### src/rtl/muldiv_seq.sv
// muldiv_seq: iterative RV32M multiply/divide unit for the EX stage.
// Handles one M-type operation at a time, one bit per cycle: shift-add for
// the multiplies and restoring division for the divides. It stalls the
// pipeline while busy, then presents the result with a one-cycle done pulse.
//
// Ports:
//   clk, rst_n      clock, asynchronous active-low reset
//   start           M-type instruction present in EX
//   func3           0 MUL, 1 MULH, 2 MULHSU, 3 MULHU, 4 DIV, 5 DIVU, 6 REM, 7 REMU
//   op_a, op_b      rs1 / rs2 after forwarding
//   flush           abort the operation in flight (taken branch/jump)
//   busy            FSM is not in IDLE (registered)
//   stall           freeze IF/ID/EX (combinational, includes the accept cycle)
//   done            result valid this cycle (registered)
//   result          last completed result (registered, held until the next one)
module muldiv_seq #(
  parameter int unsigned XLEN = 32
) (
  input  logic            clk,
  input  logic            rst_n,
  input  logic            start,
  input  logic [2:0]      func3,
  input  logic [XLEN-1:0] op_a,
  input  logic [XLEN-1:0] op_b,
  input  logic            flush,
  output logic            busy,
  output logic            stall,
  output logic            done,
  output logic [XLEN-1:0] result
);

  localparam int unsigned CW = $clog2(XLEN);
  localparam int unsigned AW = 2 * XLEN;

  typedef enum logic [2:0] {
    S_IDLE,
    S_PREP,
    S_CALC,
    S_FIX,
    S_DONE
  } state_t;

  state_t          state, state_nxt;
  logic [2:0]      f3_q;
  logic [XLEN-1:0] a_q, b_q;      // raw operands until PREP, magnitudes afterwards
  logic [AW-1:0]   acc_q;         // product, or {remainder, quotient}
  logic [CW-1:0]   cnt_q;
  logic            neg_a_q, neg_b_q;

  logic            signed_a_c, signed_b_c, neg_a_c, neg_b_c;
  logic [AW-1:0]   mul_step_c, div_step_c, prod_c;
  logic [XLEN:0]   rem_sh_c, diff_c;
  logic            ge_c;
  logic [XLEN-1:0] quo_c, rem_c, fix_c;

  // Operand signedness and magnitude sign flags.
  always_comb begin
    signed_a_c = (f3_q != 3'd3) && (f3_q != 3'd5) && (f3_q != 3'd7);
    signed_b_c = signed_a_c && (f3_q != 3'd2);
    neg_a_c    = signed_a_c && a_q[XLEN-1];
    neg_b_c    = signed_b_c && b_q[XLEN-1];
  end

  // One iteration step, MSB first for both multiply and divide.
  always_comb begin
    mul_step_c = {acc_q[AW-2:0], 1'b0} + (b_q[cnt_q] ? {{XLEN{1'b0}}, a_q} : {AW{1'b0}});
    rem_sh_c   = {acc_q[AW-1:XLEN], a_q[cnt_q]};
    ge_c       = (rem_sh_c >= {1'b0, b_q});
    diff_c     = rem_sh_c - {1'b0, b_q};
    // A zero divisor always "fits", giving an all-ones quotient and remainder = |a|.
    div_step_c = {XLEN'(ge_c ? diff_c : rem_sh_c), acc_q[XLEN-2:0], ge_c};
  end

  // Sign correction and result word selection.
  always_comb begin
    prod_c = (neg_a_q ^ neg_b_q) ? -acc_q : acc_q;
    quo_c  = ((neg_a_q ^ neg_b_q) && (b_q != '0)) ? -acc_q[XLEN-1:0] : acc_q[XLEN-1:0];
    rem_c  = neg_a_q ? -acc_q[AW-1:XLEN] : acc_q[AW-1:XLEN];
    if (f3_q[2]) begin
      fix_c = f3_q[1] ? rem_c : quo_c;
    end else begin
      fix_c = (f3_q[1:0] == 2'b00) ? prod_c[XLEN-1:0] : prod_c[AW-1:XLEN];
    end
  end

  // State register plus registered status outputs.
  always_ff @(posedge clk or negedge rst_n) begin
    if (!rst_n) begin
      state <= S_IDLE;
      busy  <= 1'b0;
      done  <= 1'b0;
    end else begin
      state <= state_nxt;
      busy  <= (state_nxt != S_IDLE);
      done  <= (state_nxt == S_DONE);
    end
  end

  // Next-state and stall.
  always_comb begin
    state_nxt = state;
    stall     = 1'b0;
    case (state)
      S_IDLE: begin
        if (start && !flush) begin
          state_nxt = S_PREP;
          stall     = 1'b1;
        end
      end
      S_PREP: begin
        state_nxt = S_CALC;
        stall     = 1'b1;
      end
      S_CALC: begin
        stall = 1'b1;
        if (cnt_q == '0) state_nxt = S_FIX;
      end
      S_FIX: begin
        stall     = 1'b1;
        state_nxt = S_DONE;
      end
      S_DONE:  state_nxt = S_IDLE;
      default: state_nxt = S_IDLE;
    endcase
    if (flush && (state != S_IDLE)) state_nxt = S_IDLE;
  end

  // Datapath registers.
  always_ff @(posedge clk or negedge rst_n) begin
    if (!rst_n) begin
      f3_q    <= '0;
      a_q     <= '0;
      b_q     <= '0;
      acc_q   <= '0;
      cnt_q   <= '0;
      neg_a_q <= 1'b0;
      neg_b_q <= 1'b0;
      result  <= '0;
    end else begin
      case (state)
        S_IDLE: begin
          if (start && !flush) begin
            f3_q <= func3;
            a_q  <= op_a;
            b_q  <= op_b;
          end
        end
        S_PREP: begin
          neg_a_q <= neg_a_c;
          neg_b_q <= neg_b_c;
          a_q     <= neg_a_c ? -a_q : a_q;
          b_q     <= neg_b_c ? -b_q : b_q;
          cnt_q   <= CW'(XLEN - 1);
          acc_q   <= '0;
        end
        S_CALC: begin
          acc_q <= f3_q[2] ? div_step_c : mul_step_c;
          cnt_q <= cnt_q - CW'(1);
        end
        S_FIX: begin
          if (!flush) result <= fix_c;
        end
        default: ;
      endcase
    end
  end

endmodule

### config.mk
export PLATFORM = asap7
export DESIGN_NAME = muldiv_seq
export DESIGN_NICKNAME = d
export VERILOG_FILES = /design/src/rtl/muldiv_seq.sv
export SDC_FILE = /design/constraint.sdc
export NUM_CORES = 1
export LEC_CHECK = 0
export ABC_AREA = 1
export BUFFER_PORTS_ARGS = -buffer_cell BUFx2_ASAP7_75t_R
export CORE_ASPECT_RATIO = 0.7
export CORE_MARGIN = 1
export CORE_UTILIZATION = 54
export CORNER = WC
export DETAILED_ROUTE_END_ITERATION = 8
export MAX_ROUTING_LAYER = M5
export PLACE_DENSITY = 0.73
export SYNTH_ARGS = -nofsm -noshare
export SYNTH_HDL_FRONTEND = slang
export SYNTH_SLANG_ARGS = --single-unit
### constraint.sdc
# times in ps, capacitances in fF
create_clock -name clk -period 2600 [get_ports clk]
set_input_delay 520 -clock clk [delete_from_list [all_inputs] [get_ports clk]]
set_output_delay 520 -clock clk [all_outputs]
set_load 3 [all_outputs]
==> impl_metrics.yaml, run 1 <==
power:
  static_leakage_nw: 4010
  cellInternalPower_mw: 0.459
  power.sequential.fraction: 0.152
  netSwitchingFraction: 0.525
  p_comb_frac: 0.772
  totalPowerFinal_mw: 0.976
  peakVddDrop_mv: 1.07
  power.switching_mw: 0.512
  share_clk_of_total_power: 0.076
  cellPowerDensity_nw_per_um2: 2660
global_routing:
  number_of_global_route_vias_before_repair: 25400
  first_pass_grt_wire_length_um: 14800
  track_usage: 0.205
  gr-total-overflow: 0
  maximum_number_of_pins_on_one_net_before_global_route_repair: 93
yosys:
  synthesis.instances: 3105
  synthesized_area_per_cell_um2: 0.113
  ys_seq_elements: 174
  synth_warnings: 1
  synth_area_leader_cell: "DFFASRHQNx1_ASAP7_75t_R"
  synth.top_cell.area_share: 0.187
  async_reset_ff_frac: 1.00
  synth.area.top_cells: "DFFASRHQNx1_ASAP7_75t_R, OAI21x1_ASAP7_75t_R, AOI21x1_ASAP7_75t_R"
  yosys_most_used_dff: "DFFASRHQNx1_ASAP7_75t_R"
  synthDistinctLibCells: 46
  syn_area_um2: 352
  ys_seq_area_frac: 0.187
clock_network:
  cts.clk_slew.worst_paths_ps: 24
  worst_skew_pair.late_latency_ps: 128
  cts-hold-fix-buffers: 0
  post_cts.repair.setup_buffers: 0
  clock_path_buffers: 2
  cts-htree-levels: 4
  tritoncts.num_buffers: 17
  root_buffer: "BUFx8_ASAP7_75t_R"
  tritoncts: "built"
  number_of_sinks_on_the_clock_net: 174
  cts_resized: 0
worst_setup_path:
  worst-endpoint-arrival_ps: 661
  slowest_delay_ps: 36
  path_depth: 5
  critical_path.slowest_cell: "BUFx2_ASAP7_75t_R"
  setup.worst_path.class: "input port to output port"
  worst_r2r_path_depth: 19
  cp-end-kind: "output port"
  crit_path_max_fanout: 3
  worst_setup_path_start_kind: "input port"
  critPathCapture: "stall"
  reg2reg_to: "acc_q[57]"
  crit_path_frequent_cell: "BUFx2_ASAP7_75t_R"
  crit_buf_inv: 3
  timing.rr.start: "cnt_q[0]"
  worst_ep_required_ps: 2080
  crit_chain: "BUFx2 > INVx1 > AO21x1 > AND2x2 > BUFx2"
  setup.reg_to_reg.worst_slack_ps: 1426
  critPathTopFamily: "buffers and inverters"
  setup.worst_path.start: "flush"
routing:
  m4WireLength_um: 1870
  detail_route.wl_per_cell_um: 2.94
  num_vias: 28800
  route.m3.wl_um: 4480
  firstDrtPassIters: 4
  drt-m2-wl_um: 3450
  detailedRoute.firstIterationViolations: 762
  vias_per_cell: 8.43
  drcViolationCount: 0
  ant_nets: 0
  wirelength_um: 10000
timing:
  fmax_mhz: 846
  post-route-period-util: 0.454
  max_slew.worst_pin.slew_ps: 274
  report.final.slew_viol_count: 0
  tns_ps: 0
  max_slew_margin: 0.145
  final.setup_skew_ps: 11.8
  finalHoldViolCount: 0
  report.final.setup_viol: 0
  period_needed_ps: 1181
  rsz0062_at_grt: "false"
  fin_hold_ws_ps: 90.2
finish:
  area.growth.synth_to_final_pct: 4.28
  fin_nets: 3280
  fillerInstances: 3424
  fin_util: 0.572
  final_cell_area_um2: 367
  seq_area_um2: 66.0
  multiInputGateArea_um2: 252
  insertedDiodeCount: 0
  drive_above_1_share: 0.251
floorplanning:
  boundaryPins: 106
  fp.coreArea_um2: 641
  die_height_um: 23.4
  die_area_um2: 759
  placementRows: 78
  die_x_um: 32.5
  initial_core_util: 0.549
outcome:
  status: "finished clean"
min_path:
  whs_path_depth: 1
  min_path_type: "flop to flop"
placed_design:
  placement.cell_area_um2: 358
  placer_congestion_estimate: 0.802
  place.detailed.hpwl_um: 8040
  portBuffers: 105
run:
  max_cap_violations: 0
## layer usage
metal  GRT usage  vias up  part of all wire
M1             -    10300                 -
M2         0.366    15700              0.34
M3         0.295     2554              0.45
M4        0.0853      254              0.19
M5        0.0284        0             0.024
M6             -        0                 0
M7             -        -                 0
## cell type report
cell class	count	area share
Multi-Input combinational cell	2360	0.688
Timing Repair Buffer	145	0.0321
Sequential cell	174	0.180
Clock inverter	14	0.00807
Tie cell	174	0.0207
Clock buffer	18	0.0150
Inverter	335	0.0411
Tap cell	196	0.0156
## synth_stat cells (10+ instances only)
cell and count:
OAI21x1_ASAP7_75t_R 336, INVx1_ASAP7_75t_R 327, AO21x1_ASAP7_75t_R 308, NAND2x1_ASAP7_75t_R 296, AOI21x1_ASAP7_75t_R 281, NOR2x1_ASAP7_75t_R 232, BUFx2_ASAP7_75t_R 205, AND2x2_ASAP7_75t_R 204
DFFASRHQNx1_ASAP7_75t_R 174, XOR2x2_ASAP7_75t_R 165, OA21x2_ASAP7_75t_R 126, AND3x1_ASAP7_75t_R 101, XNOR2x2_ASAP7_75t_R 41, AO32x1_ASAP7_75t_R 39, AND4x1_ASAP7_75t_R 27, OR3x1_ASAP7_75t_R 26
NAND3x1_ASAP7_75t_R 24, NOR2x2_ASAP7_75t_R 24, NAND2x2_ASAP7_75t_R 20, AND5x1_ASAP7_75t_R 16, OR2x2_ASAP7_75t_R 16, BUFx3_ASAP7_75t_R 14, NOR3x1_ASAP7_75t_R 14, OAI22x1_ASAP7_75t_R 10
## kinds of logic after synthesis
logic type      count (synthesis)  share of synthesized area
simple gates                 1007                      0.268
flops                         174                      0.187
fa+ha+maj                       4                    0.00191
compound gates               1133                      0.348
xor+xnor                      216                     0.0989
buf+inv                       570                     0.0953
other cells                     1                   0.000124
## power by group through the flow
stage               logic, mW  registers [mW]  clock network (mW)
floorplan               0.687           0.118                   0
global placement        0.729           0.148                   0
detailed placement      0.737           0.149                   0
CTS                     0.739           0.147              0.0738
global route            0.778           0.150              0.0764
finish                  0.753           0.148              0.0737
## metrics by stage
step                setup WS [ps]  std cells
floorplan                    1482       3278
global placement             1416       3382
detailed placement           1418       3382
CTS                          1418       3414
global route                 1401       3416
finish                       1419       3416
## how the worst min path moves through the flow
stage / startpoint / to
after floorplan: result[0] / result[0]
after detailed placement: neg_b_q / neg_b_q
after global placement: a_q[27] / a_q[27]
final: a_q[27] / a_q[27]
after CTS: a_q[27] / a_q[27]
after global routing: a_q[27] / a_q[27]
## cell usage in the layout, fill, tap and decap left out, types with 13 or more instances in the layout
cell	n
NAND2x1_ASAP7_75t_R	296
BUFx16f_ASAP7_75t_R	17
OR2x2_ASAP7_75t_R	16
AND5x1_ASAP7_75t_R	16
XOR2x2_ASAP7_75t_R	165
AND2x2_ASAP7_75t_R	204
INVx2_ASAP7_75t_R	13
NAND3x1_ASAP7_75t_R	24
NAND2x2_ASAP7_75t_R	20
OAI21x1_ASAP7_75t_R	336
OA21x2_ASAP7_75t_R	126
OR3x1_ASAP7_75t_R	26
TIEHIx1_ASAP7_75t_R	174
XNOR2x2_ASAP7_75t_R	41
AND3x1_ASAP7_75t_R	101
DFFASRHQNx1_ASAP7_75t_R	174
BUFx2_ASAP7_75t_R	131
INVx1_ASAP7_75t_R	317
AND4x1_ASAP7_75t_R	27
NOR2x1_ASAP7_75t_R	232
AO21x1_ASAP7_75t_R	308
AOI21x1_ASAP7_75t_R	281
AO32x1_ASAP7_75t_R	39
NOR3x1_ASAP7_75t_R	14
NOR2x2_ASAP7_75t_R	24
## registers in the layout, indices dropped and copies added (netlist names), 2 cells and up
signal,count
a_q,32
f3_q,3
b_q,32
cnt_q,5
acc_q,64
result,32
state,2
No activity file was read; power rests on OpenSTA's default activity.
==> run 2: changes to the inputs <==
==> constraint.sdc (replaced) <==
# times in ps, capacitances in fF
create_clock -name clk -period 1190 [get_ports clk]
set_input_delay 238 -clock clk [delete_from_list [all_inputs] [get_ports clk]]
set_output_delay 238 -clock clk [all_outputs]
set_load 3 [all_outputs]
==> run 2 against run 1 <==
  * Via count increased by 1.7%
  * Combinational power increased by 120%
  * Total power increased by 120%
  * Register-to-register slack got worse by 1300 ps
  * Count of clock-buffer cells in the layout unchanged
  * Wire length increased by 2.3%
  * Clock skew decreased by 0.29 ps
  * Sequential power increased by 120%
  * Sequential share of layout area about the same
==> impl_metrics.yaml, run 2 (synthesized netlist as in run 1, its figures left out) <==
outcome:
  status: "finished clean"
worst_setup_path:
  setup.worst_path.class: "flop to flop"
  cp-end-kind: "flop"
  timing.rr.start: "cnt_q[2]"
  crit_path_frequent_cell: "OAI21x1_ASAP7_75t_R"
  worst_ep_required_ps: 1275
  setup.reg_to_reg.worst_slack_ps: 103
  worst_setup_path_start_kind: "flop"
  crit_path_max_fanout: 27
  crit_chain: "INVx2 > AOI21x1 > OAI21x1 > AOI21x1 > BUFx3 > OAI21x1 > XOR2x2 > NOR2x2 > AOI21x1 > OAI21x1 > AOI21x1 > OAI21x1 > XOR2x1 > AO21x1 > OAI21x1"
  critical_path.slowest_cell: "DFFASRHQNx1_ASAP7_75t_R"
  crit_buf_inv: 2
  setup.worst_path.start: "cnt_q[2]"
  critPathTopFamily: "compound AO/OA/AOI/OAI gates"
  worst-endpoint-arrival_ps: 1172
  slowest_delay_ps: 185
clock_network:
  tritoncts.num_buffers: 17
  cts_resized: 0
  number_of_sinks_on_the_clock_net: 174
  root_buffer: "BUFx8_ASAP7_75t_R"
  clock_path_buffers: 2
  tritoncts: "built"
  cts-hold-fix-buffers: 0
  worst_skew_pair.late_latency_ps: 127
  cts-htree-levels: 4
  cts.clk_slew.worst_paths_ps: 24
  post_cts.repair.setup_buffers: 0
finish:
  leading_cell_types_in_the_layout_fill_and_taps_excluded: "OAI21x1_ASAP7_75t_R, INVx1_ASAP7_75t_R, AO21x1_ASAP7_75t_R"
  insertedDiodeCount: 0
  largest_reg_flops: 64
  largest_register: "acc_q"
  most_common_cell_after_layout_fill_and_taps_aside: "OAI21x1_ASAP7_75t_R"
  area.growth.synth_to_final_pct: 4.23
  drive_above_1_share: 0.253
  final_cell_area_um2: 367
  fillerInstances: 3523
  fin_nets: 3287
  final-instance-count-excl-fill: 3423
timing:
  fin_hold_ws_ps: 91.8
  final.setup_skew_ps: 11.5
  rsz0062_at_grt: "false"
  tns_ps: 0
  max_slew.worst_pin.slew_ps: 294
  post-route-period-util: 0.914
  finalHoldViolCount: 0
  report.final.setup_viol: 0
  period_needed_ps: 1087
  fmax_mhz: 920
  report.final.slew_viol_count: 0
  max_slew_margin: 0.0826
run:
  max_cap_violations: 0
placed_design:
  placer_congestion_estimate: 0.810
  portBuffers: 105
  cells_after_dpl: 3391
  place.detailed.hpwl_um: 8240
  placement.cell_area_um2: 358
power:
  static_leakage_nw: 4000
  peakVddDrop_mv: 2.19
  totalPowerFinal_mw: 2.13
  cellPowerDensity_nw_per_um2: 5810
routing:
  num_vias: 29300
  drt-m2-wl_um: 3570
  m4WireLength_um: 1950
  drcViolationCount: 0
  ant_nets: 0
  detail_route.wl_per_cell_um: 3.00
  maxUsedRoutingLayer: "M5"
  wirelength_um: 10300
  vias_per_cell: 8.56
  detailedRoute.firstIterationViolations: 671
  route.m3.wl_um: 4550
  firstDrtPassIters: 7
global_routing:
  track_usage: 0.211
  gr-total-overflow: 0
  maximum_number_of_pins_on_one_net_before_global_route_repair: 89
  number_of_global_route_vias_before_repair: 25400
  first_pass_grt_wire_length_um: 15200
min_path:
  hp-start: "result[0]"
  min_path_type: "flop to flop"
floorplanning:
  placementRows: 78
  die_area_um2: 759
  boundaryPins: 106
  die_height_um: 23.4
  initial_core_util: 0.549
  die_x_um: 32.5
  fp.coreArea_um2: 641
## run 2: changes by cell type in the layout (fill, tap and decap cells not counted), moves of 2 or more
cell / before / now
CKINVDCx6p67_ASAP7_75t_R: 0 / 3
BUFx2_ASAP7_75t_R: 131 / 136
INVx4_ASAP7_75t_R: 1 / 3
CKINVDCx10_ASAP7_75t_R: 2 / 0
BUFx3_ASAP7_75t_R: 4 / 9
INVx5_ASAP7_75t_R: 3 / 1
## run 2: worst paths after layout
path / to / cells past startpoint
hold / removal: result[0] / 1
min in group asynchronous: b_q[30] / 1
hold reg to reg: result[0] / 1
setup reg to reg: acc_q[31] / 15
max in group asynchronous: acc_q[28] / 2
setup / recovery: acc_q[31] / 15
## run 2: through the flow
step	utilization	setup WS (ps)
2_1_floorplan	-	320
3_3_place_gp	0.559	174
3_5_place_dp	0.559	151
4_1_cts	0.572	146
5_1_grt	0.572	101
6_report	0.572	103
## run 2: cell type report
class	instances	area, µm²	area share
flip-flops and latches	174	66.0	0.180
clock buffers	18	5.51	0.0150
repair buffers	152	11.7	0.0318
inverters	335	15.1	0.0411
tie cells	174	7.61	0.0208
clock inverters	14	2.89	0.00787
multi-input cells	2360	252	0.688
well taps	196	5.72	0.0156
## run 2: power breakdown
group          switching, mW  internal, mW  leakage (nW)  total, mW
logic                  0.941         0.704          3460       1.65
registers              0.112         0.212           382      0.324
clock network         0.0713        0.0859           151      0.157
## run 2: routing by layer
layer / GRT usage / up-vias
M3: 0.300 / 2770
M1: - / 10300
M7: - / -
M6: - / 0
M5: 0.0269 / 0
M4: 0.0826 / 261
M2: 0.384 / 16000
==> run 3: changes to the inputs <==
--- a/config.mk
+++ b/config.mk
@@ -9,11 +9,11 @@
 export BUFFER_PORTS_ARGS = -buffer_cell BUFx2_ASAP7_75t_R
 export CORE_ASPECT_RATIO = 0.7
 export CORE_MARGIN = 1
-export CORE_UTILIZATION = 54
+export CORE_UTILIZATION = 60
 export CORNER = WC
 export DETAILED_ROUTE_END_ITERATION = 8
 export MAX_ROUTING_LAYER = M5
-export PLACE_DENSITY = 0.73
+export PLACE_DENSITY = 0.8
 export SYNTH_ARGS = -nofsm -noshare
 export SYNTH_HDL_FRONTEND = slang
 export SYNTH_SLANG_ARGS = --single-unit
==> run 3 against run 2 <==
  * Utilization increased by 6.3 points
  * Maximum frequency decreased by 1.8%
  * Via count decreased by 0.32%
  * Sequential share of layout area about the same
  * Setup slack got worse by 20 ps
  * Final cell count decreased by 0.35%
  * Flip-flop and latch count unchanged
  * Clock skew increased by 0.11 ps
  * Sequential power increased by 2%
  * Register-to-register slack got worse by 20 ps
  * Clock power about the same
  * Largest power group unchanged
==> impl_metrics.yaml, run 3 (synthesized netlist as in run 1, its figures left out) <==
finish:
  fillerInstances: 3048
  largest_reg_flops: 64
  fin_nets: 3286
  largest_register: "acc_q"
  drive_above_1_share: 0.252
  area.growth.synth_to_final_pct: 4.21
  leading_cell_types_in_the_layout_fill_and_taps_excluded: "OAI21x1_ASAP7_75t_R, INVx1_ASAP7_75t_R, AO21x1_ASAP7_75t_R"
  most_common_cell_after_layout_fill_and_taps_aside: "OAI21x1_ASAP7_75t_R"
  insertedDiodeCount: 0
  final_cell_area_um2: 367
timing:
  rsz0062_at_grt: "false"
  period_needed_ps: 1108
  report.final.setup_viol: 0
  finalHoldViolCount: 0
  report.final.slew_viol_count: 0
  post-route-period-util: 0.931
  max_slew_margin: 0.0112
  max_slew.worst_pin.slew_ps: 316
  worst_slack_ps: 82.2
  tns_ps: 0
  fmax_mhz: 903
  final.setup_skew_ps: 11.6
routing:
  vias_per_cell: 8.57
  drcViolationCount: 0
  detailedRoute.firstIterationViolations: 828
  wirelength_um: 10000
  ant_nets: 0
  detail_route.wl_per_cell_um: 2.94
  firstDrtPassIters: 4
  num_vias: 29200
clock_network:
  tritoncts.num_buffers: 17
  root_buffer: "BUFx8_ASAP7_75t_R"
  cts-htree-levels: 4
  cts_resized: 0
  worst_skew_pair.late_latency_ps: 128
  post_cts.repair.setup_buffers: 0
  cts.clk_slew.worst_paths_ps: 24
  clock_path_buffers: 2
  tritoncts: "built"
  cts-hold-fix-buffers: 0
  number_of_sinks_on_the_clock_net: 174
worst_setup_path:
  setup.worst_path.class: "flop to flop"
  timing.rr.start: "cnt_q[0]"
  setup.worst_path.start: "cnt_q[0]"
  cp-end-kind: "flop"
  worst-endpoint-arrival_ps: 1192
  worst_ep_required_ps: 1275
  crit_path_max_fanout: 24
  worst_setup_path_start_kind: "flop"
global_routing:
  number_of_global_route_vias_before_repair: 25600
  gr-total-overflow: 0
  grt_most_used_layer: "M2"
  gr-usage-m2: 0.402
  grt.m4_usage: 0.0860
  maximum_number_of_pins_on_one_net_before_global_route_repair: 93
  grt_use_m3: 0.323
  first_pass_grt_wire_length_um: 14800
  track_usage: 0.224
min_path:
  hp-start: "a_q[27]"
  min_path_type: "flop to flop"
run:
  max_cap_violations: 0
floorplanning:
  fp.coreArea_um2: 577
  initial_core_util: 0.610
  placementRows: 74
  boundaryPins: 106
  die_height_um: 22.3
  die_area_um2: 689
  die_x_um: 30.9
power:
  static_leakage_nw: 3990
  peakVddDrop_mv: 2.56
  cellPowerDensity_nw_per_um2: 5800
placed_design:
  portBuffers: 105
  post-place-ws_ps: 117
  placer_congestion_estimate: 0.803
  place.detailed.hpwl_um: 8030
  placement.cell_area_um2: 358
outcome:
  status: "finished clean"
==> run 3: changes by cell type in the layout (fill, tap and decap cells not counted) <==
| cell | before | now |
|---|---|---|
| BUFx6f_ASAP7_75t_R | 3 | 4 |
| BUFx2_ASAP7_75t_R | 136 | 135 |
| BUFx3_ASAP7_75t_R | 9 | 6 |
| BUFx10_ASAP7_75t_R | 1 | 0 |
| CKINVDCx5p33_ASAP7_75t_R | 1 | 3 |
| CKINVDCx6p67_ASAP7_75t_R | 3 | 2 |
| INVx8_ASAP7_75t_R | 3 | 2 |
| CKINVDCx10_ASAP7_75t_R | 0 | 1 |
| BUFx5_ASAP7_75t_R | 3 | 5 |
| INVx6_ASAP7_75t_R | 2 | 1 |
==> run 3: final timing paths <==
check | to | slack [ps] | cells past startpoint
max | acc_q[31] | 82 | 18
min | a_q[27] | 89 | 1
max reg2reg | acc_q[31] | 82 | 18
min reg2reg | a_q[27] | 89 | 1
max in group asynchronous | acc_q[10] | 876 | 2
min in group asynchronous | b_q[24] | 117 | 1
==> run 3: final cells by class <==
type | instances | area, µm² | area share
clock buffers | 17 | 5.31 | 0.0145
clock inverters | 14 | 3.27 | 0.00891
inverters | 335 | 15.1 | 0.0411
multi-input cells | 2360 | 252 | 0.688
flip-flops and latches | 174 | 66.0 | 0.180
well taps | 186 | 5.42 | 0.0148
tie cells | 174 | 7.61 | 0.0208
repair buffers | 151 | 11.7 | 0.0319
==> run 3: metal layers <==
layer / up-vias / wire length [µm]
M1: 10300 / -
M2: 15700 / 3280
M3: 2859 / 4580
M4: 309 / 1920
M5: 0 / 237
M6: 0 / 0
M7: - / 0
==> run 3: power breakdown <==
group	total (mW)	internal, mW	switching (mW)
combinational	1.64	0.702	0.937
sequential	0.329	0.212	0.117
clock	0.155	0.0832	0.0716
total	2.13	0.998	1.13
==> run 3: critical path, cell delays in order (launching register included) <==
cell and delay (ps):
DFFASRHQNx1_ASAP7_75t_R 124, BUFx2_ASAP7_75t_R 114, NAND2x2_ASAP7_75t_R 41, INVx1_ASAP7_75t_R 34, NAND2x1_ASAP7_75t_R 21, NAND3x1_ASAP7_75t_R 38
NAND2x1_ASAP7_75t_R 21, AOI21x1_ASAP7_75t_R 75, BUFx3_ASAP7_75t_R 105, OAI21x1_ASAP7_75t_R 52, XOR2x2_ASAP7_75t_R 76, NOR2x2_ASAP7_75t_R 39
AOI21x1_ASAP7_75t_R 35, OAI21x1_ASAP7_75t_R 49, AOI21x1_ASAP7_75t_R 56, OAI21x1_ASAP7_75t_R 56, XOR2x1_ASAP7_75t_R 49, AO21x1_ASAP7_75t_R 39
OAI21x1_ASAP7_75t_R 14
==> run 3: through the flow <==
step | hold WS [ps] | std cells | utilization | power, mW
6_report | 89.3 | 3411 | 0.635 | 2.13
5_1_grt | 91.7 | 3411 | 0.635 | 2.18
4_1_cts | 89.4 | 3411 | 0.635 | 2.09
3_5_place_dp | 89.6 | 3380 | 0.620 | 1.93
3_3_place_gp | 87.9 | 3380 | 0.620 | 1.91
2_1_floorplan | 79.6 | 3278 | - | 1.75
